$ cat src/rtl/rf_pkg.sv
// Shared widths and helpers for the decode-stage register file with busy scoreboard.
package rf_pkg;

  localparam int unsigned RF_ADDR_WIDTH = 5;
  localparam int unsigned RF_DATA_WIDTH = 32;
  localparam int unsigned ZERO_IDX      = 0;

  // Low bit of port `port` inside a packed multi-port bus of `width`-bit slices.
  function automatic int unsigned slice_lo(int unsigned port, int unsigned width);
    return port * width;
  endfunction

endpackage

$ cat src/rtl/onehot_write_decoder.sv
// Binary index to one-hot enable vector, with optional masking of the zero register.
module onehot_write_decoder
  import rf_pkg::*;
#(
  parameter int unsigned ADDR_WIDTH = RF_ADDR_WIDTH,
  parameter bit          ZERO_MASK  = 1'b1
) (
  input  logic [ADDR_WIDTH-1:0]      addr,
  input  logic                       en,
  output logic [(2**ADDR_WIDTH)-1:0] onehot
);

  always_comb begin
    onehot = '0;
    if (en) begin
      onehot[addr] = 1'b1;
    end
    if (ZERO_MASK) begin
      onehot[ZERO_IDX] = 1'b0;
    end
  end

endmodule

$ cat src/rtl/reg_file_sb.sv
// Register file with combinational read ports, write bypass and a per-register busy scoreboard.
module reg_file_sb
  import rf_pkg::*;
#(
  parameter int unsigned ADDR_WIDTH = RF_ADDR_WIDTH,
  parameter int unsigned DATA_WIDTH = RF_DATA_WIDTH,
  parameter int unsigned NUM_READ   = 2,
  parameter bit          ZERO_REG   = 1'b1,
  parameter bit          BYPASS     = 1'b1
) (
  input  logic                           clk,
  input  logic                           reset,
  input  logic                           we,
  input  logic [ADDR_WIDTH-1:0]          waddr,
  input  logic [DATA_WIDTH-1:0]          wdata,
  input  logic                           mark,
  input  logic [ADDR_WIDTH-1:0]          mark_addr,
  input  logic                           flush,
  input  logic [NUM_READ*ADDR_WIDTH-1:0] raddr,
  output logic [NUM_READ*DATA_WIDTH-1:0] rdata,
  output logic [NUM_READ-1:0]            rbusy,
  output logic                           any_busy,
  output logic [ADDR_WIDTH:0]            busy_cnt
);

  localparam int unsigned NUM_REGS = 2 ** ADDR_WIDTH;
  localparam int unsigned CW       = ADDR_WIDTH + 1;

  logic [DATA_WIDTH-1:0] regs_q [NUM_REGS];
  logic [NUM_REGS-1:0]   busy_q, busy_d;
  logic [NUM_REGS-1:0]   wen, mset;
  logic [CW-1:0]         cnt_q, cnt_d;
  logic                  inc, dec;

  onehot_write_decoder #(
    .ADDR_WIDTH (ADDR_WIDTH),
    .ZERO_MASK  (ZERO_REG)
  ) u_wb_dec (
    .addr   (waddr),
    .en     (we),
    .onehot (wen)
  );

  // Flush suppresses marks at the source so the counter never sees them.
  onehot_write_decoder #(
    .ADDR_WIDTH (ADDR_WIDTH),
    .ZERO_MASK  (ZERO_REG)
  ) u_mark_dec (
    .addr   (mark_addr),
    .en     (mark & ~flush),
    .onehot (mset)
  );

  always_ff @(posedge clk or posedge reset) begin
    if (reset) begin
      for (int k = 0; k < NUM_REGS; k++) begin
        regs_q[k] <= '0;
      end
    end else begin
      for (int k = 0; k < NUM_REGS; k++) begin
        if (wen[k]) begin
          regs_q[k] <= wdata;
        end
      end
    end
  end

  // A same-cycle mark beats writeback: the new producer is still outstanding.
  always_comb begin
    inc    = |(mset & ~busy_q);
    dec    = |(wen & ~mset & busy_q);
    busy_d = (busy_q & ~wen) | mset;
    cnt_d  = cnt_q + CW'(inc) - CW'(dec);
    if (flush) begin
      busy_d = '0;
      cnt_d  = '0;
    end
  end

  always_ff @(posedge clk or posedge reset) begin
    if (reset) begin
      busy_q <= '0;
      cnt_q  <= '0;
    end else begin
      busy_q <= busy_d;
      cnt_q  <= cnt_d;
    end
  end

  assign busy_cnt = cnt_q;
  assign any_busy = (cnt_q != '0);

  for (genvar i = 0; i < NUM_READ; i++) begin : g_read
    logic [ADDR_WIDTH-1:0] ra;
    logic [DATA_WIDTH-1:0] rd;
    logic                  is_zero;
    logic                  hit;

    assign ra      = raddr[slice_lo(i, ADDR_WIDTH) +: ADDR_WIDTH];
    assign is_zero = ZERO_REG && (ra == ADDR_WIDTH'(ZERO_IDX));
    assign hit     = BYPASS && we && (waddr == ra);

    always_comb begin
      rd = regs_q[ra];
      if (is_zero) begin
        rd = '0;
      end else if (hit) begin
        rd = wdata;
      end
    end

    assign rdata[slice_lo(i, DATA_WIDTH) +: DATA_WIDTH] = rd;
    assign rbusy[i] = busy_q[ra] & ~hit;
  end

endmodule

$ cat config.mk
export PLATFORM = asap7
export DESIGN_NAME = reg_file_sb
export DESIGN_NICKNAME = d
export VERILOG_FILES = /design/src/rtl/rf_pkg.sv /design/src/rtl/onehot_write_decoder.sv /design/src/rtl/reg_file_sb.sv
export SDC_FILE = /design/constraint.sdc
export NUM_CORES = 2
export LEC_CHECK = 0
export BUFFER_PORTS_ARGS = -buffer_cell BUFx2_ASAP7_75t_R
export CAP_MARGIN = 10
export CORE_MARGIN = 2.5
export CORE_UTILIZATION = 55
export CORNER = TC
export CTS_CLUSTER_SIZE = 20
export DETAILED_ROUTE_END_ITERATION = 16
export PLACE_DENSITY = 0.73
export RECOVER_POWER = 50
export SLEW_MARGIN = 25
export SYNTH_ARGS = -nofsm -noshare
export SYNTH_HDL_FRONTEND = slang
export SYNTH_SLANG_ARGS = --single-unit
$ cat constraint.sdc
# times in ps, capacitances in fF
create_clock -name clk -period 3350 [get_ports clk]
set_clock_uncertainty 10 [all_clocks]
set_input_delay 502.5 -clock clk [delete_from_list [all_inputs] [get_ports clk]]
set_output_delay 502.5 -clock clk [all_outputs]
set_load 5 [all_outputs]
# After elaboration in Yosys (flattened, before gate mapping)
# Cells that the tools add are included.
# Widths: inputs -> output; s select.
# word_totals
register_bits	1030
out_inout_bits	73
# op_classes
addsub	2
n_lt_le_gt_ge	8
eq_ne	2
n_mux	22
bitwise_logic	16
reduce_logical	9
# ops
cell	count
$mux 32	11
$bmux 32 s5	2
$and 32x32->32	4
$not 32->32	3
$reduce_or 32->1	2
$or 32x32->32	1
$lt 5x6->1 const B	4
$ge 6x6->1 const B	2
$not 5->6	2
$bmux 1 s5	2
$demux 1 s5	2
$eq 5x5->1	2
$ge 5x1->1 const B	2
$logic_not 5->1	2
$add 6x1->6	1
$mux 6	1
$reduce_bool 6->1	1
$sub 6x1->6	1
$logic_and 1x1->1	4
$mux 1	4
$and 1x1->1	3
$not 1->1	3

# Logic depth before layout (Yosys ltp)
# depth
ltp_word	11
depth_mapped	16
depth_no_buf	14

# By module
# Synthesis repeated with hierarchy kept, for this count alone.
# hier_totals
hier_cells	7743
area_unflattened_um2	1015.089
# modules_own_cells
mod	n_inst	cells_per_inst	area_each_um2	seq_area_each_um2
reg_file_sb	1	7635	1005.116	402.583
onehot_write_decoder	2	54	4.986	0.000

# Worst setup path after synthesis
# OpenSTA, ideal clock, no wires.
# synth_path
path_kind	input to output
from	input raddr[1]
to	output rdata[22]
arrival_ps	822.5
required_ps	2837.5
path_slack_ps	2015.0
stages	10
path_buffers	7
path_cell_list	BUFx2 > BUFx2 > BUFx3 > BUFx2 > BUFx2 > XOR2x2 > OR3x1 > BUFx2 > BUFx2 > OA211x2
# synth_between
elab_chain_cells	6
# synth_lines
element	line	source
start, declared	reg_file_sb.sv:19	input logic [NUM_READ*ADDR_WIDTH-1:0] raddr,
$not 5->6 (not written as such)	reg_file_sb.sv:104	rd = regs_q[ra];
$bmux 32 s5	reg_file_sb.sv:104	
$mux 32 (not written as such) (2 in series)	reg_file_sb.sv:104	
$mux 32	reg_file_sb.sv:107	end else if (hit) begin
$mux 32 (*)	reg_file_sb.sv:105	if (is_zero) begin
end, declared	reg_file_sb.sv:20	output logic [NUM_READ*DATA_WIDTH-1:0] rdata,
# Every way passes the cells marked *; elsewhere a longest branch is shown, timed or not. The select of a mux whose other input is x is not followed.

# Worst setup path after layout
# layout_path
from	input raddr[6]
to	output rdata[58]
# Same word-level chain as after synthesis.

==> metrics <==
status finished, violations left; violated checks max-capacitance violations, max-slew violations; M3 WL post-DR 14420 µm; I/O Buffers ~130; Hold Path Class register to register; Placed Cells incl. Taps approximately 8600; largest net degree at the start of global routing around 150; vias per cell roughly 9.1; total number of vias approximately 79000; fin nets between 8000 and 9000; Die H approximately 48 µm; antenna-violating nets left 0; layout cell share with drive strength beyond 1 31.24%; Worst path max stage delay 107 ps; Non-Filler Instances slightly below 9000; Total GRT Usage 14.97%; Placement Rows about 160; drt wl/cell 3.380 µm; I/O pin count 130; Post-DP HPWL about 16000 µm; Synth Warn # 1; worst path required time roughly 2800 ps; CP startpoint kind input port; post-route setup TNS 0 ps; Distinct cells, synth 37; Cell Chain, Critical Path BUFx8 -> BUFx6f -> BUFx6f -> BUFx3 -> BUFx3 -> NAND2x1 -> OA211x2 -> OR3x1 -> OA211x2 -> OR3x1 -> AO21x1 -> OA211x2 -> BUFx2; Worst slew margin -110.8%; Final Cell Area ~1000 µm²; crit end category primary output; CTS tree done; Die Wd roughly 48 µm; Max Fclk about 0.56 GHz; Top FF cell, synth DFFASRHQNx1; async set-reset flop share out of synthesis 100.0%; core footprint about 1800 µm²; 1st-pass router iterations 7; Post-CTS Setup Bufs 0; register clock-pin slew on the reported worst setup and hold paths between 15 and 20 ps; CP Class input port to primary output; first-pass GRT wire length about 42000 µm; critical path's most frequent cell OA211x2; DP Area just over 1000 µm²; CP arrival between 1000 and 1500 ps; LEAKAGE around 740 nW; antenna cells 0; Clock Tree Root BUFx8; WL M4 between 5000 and 6000 µm; max-cap viol count 1; Period minus WS final around 1800 ps; CP max-delay cell BUFx3; Pins Over Slew Limit between 700 and 800; final setup violation count 0; final number of hold-violating endpoints 0; worst vdd ir approximately 0.58 mV; XOR/XNOR share of the synthesized area 0.1933%; CTS H-tree depth 2; crit path max fanout 99; Post-CTS Resized 0; average size of a mapped cell between 0.1 and 0.15 µm²; Max Root-Sink Buffers 3; WL final about 30000 µm; GPL Wtd Cong a little under 0.6; clock buffer count from CTS 60; largest cells by area after synthesis DFFASRHQNx1, NAND2x1, OA21x2; mapped cell area 995.6 µm²; full die area 2261 µm²; Tcrit/Tclk final roughly 54%; drt drc 0; complex-gate fraction of the synthesized area between 30 and 40%; RSZ-0062 raised after global routing false; worst-skew pair later-pin latency 122 ps; Gate Count Post-Synth just under 8000; largest family of logic cells by synthesized area compound AO/OA/AOI/OAI gates; DRT M2 WL around 9000 µm; global route total overflow 0; Layout Area Growth over Synthesis 5.174%; Yosys top cell by area DFFASRHQNx1; Starting Density 55.62%; Yosys top cell area share about two fifths; simple-gate area share of the yosys netlist between 20% and 30%; # clock sinks between 1000 and 1500; Core Util, Final between 50 and 60%; Hold-fix buffers, CTS 0; post-synthesis adder-cell area fraction 0.02050%; FF+latch count, synth around 1000; measured slew at the worst slew-check pin between 600 and 700 ps; 1st-iter DRT viols between 2000 and 2500; PwrDens between 1000 and 1500 nW/µm²; vias in the first global route 66820; register area share after synthesis ~40%
## state kept, by name, indices dropped and copies added (netlist names)
register,flops
busy_cnt,6
busy_q,31
regs_q,992
## per-stage QoR
| step | setup slack [ps] | hold slack, ps | power, mW |
|---|---|---|---|
| floorplan | 1397 | 58.96 | 0.8300 |
| finish | 1549 | 60.12 | 1.138 |
| detailed placement | 1610 | 60.10 | 0.8597 |
| CTS | 1608 | 60.09 | 1.130 |
| global placement | 1616 | 60.22 | 0.8541 |
| global route | 1564 | 61.01 | 1.165 |
## placed cells by master (no fill, tap or decap), drive strengths merged
cell / n
AND2: 121
OR5: 17
OR4: 24
AO32: 14
BUF: 371
OR2: 5
NAND3: 2
AO22: 23
AOI22: 1
NAND2: 1680
AO21: 646
NOR3: 5
AO211: 1
OA21: 1109
XOR2: 6
AO221: 43
AO33: 5
AOI211: 29
OR3: 356
DFFASRHQN: 1029
AND5: 2
NOR2: 173
AND4: 10
INV: 595
FA: 1
OA211: 969
AOI21: 14
AND3: 66
XNOR2: 6
TIEHI: 1029
## cells by family (layout without fill, tap and decap cells)
family          Yosys count  in the layout
simple gates           2461           2461
flops                  1029           1029
xor+xnor                 12             12
fa+ha+maj                 1              1
other cells               1           1029
buf+inv                1396            966
compound gates         2854           2854
## per-layer routing
metal	GRT usage, %	vias to the layer above	share of wire, %
M1	-	26550	-
M2	34.46	44200	30
M3	31.04	7813	49
M4	4.761	699	18
M5	2.738	24	3.0
M6	0	0	0.10
M7	0	-	0
## cells in the mapped netlist, types with 7 or more instances
library cell,n
AO221x1,43
AOI21x1,14
OR4x1,24
OR3x1,356
AND2x2,121
DFFASRHQNx1,1029
NAND2x1,1679
AO21x1,646
BUFx3,7
AO32x1,14
OR5x1,17
OA211x2,969
INVx1,587
AND3x1,66
AOI211x1,29
NOR2x1,173
AO22x1,23
BUFx2,795
AND4x1,8
OA21x2,1109
## critical path, delay by kind of cell
| kind | cells | cell delay (ps) |
|---|---|---|
| simple gates | 3 | 78 |
| buf+inv | 6 | 405 |
| compound gates | 4 | 162 |
## final timing paths
kind / start / end / slack, ps / depth (start not counted)
worst max-delay path: raddr[6] / rdata[58] / 1549 / 13
worst min-delay path: regs_q[769] / regs_q[769] / 60 / 2
worst max register to register: busy_q[23] / busy_cnt[4] / 2857 / 13
worst min register to register: regs_q[769] / regs_q[769] / 60 / 2
max in group asynchronous: reset / regs_q[208] / 1954 / 6
min in group asynchronous: reset / busy_cnt[1] / 539 / 2
## power by group
part / switching (mW) / internal [mW] / total (mW)
logic: 0.165 / 0.203 / 0.368
clock network: 0.133 / 0.144 / 0.277
registers: 0.0668 / 0.426 / 0.493
total: 0.364 / 0.773 / 1.14
## area by class of cell
type | instances | area (µm²)
fillers | 9542 | 742.9
multi-input cells | 5328 | 520.4
flip-flops and latches | 1029 | 390.1
tie cells | 1029 | 45.01
repair buffers | 277 | 30.33
inverters | 590 | 26.11
clock buffers | 94 | 23.23
well taps | 391 | 11.40
clock inverters | 5 | 0.5540
Note: power is estimated with default switching activity, not from simulation.
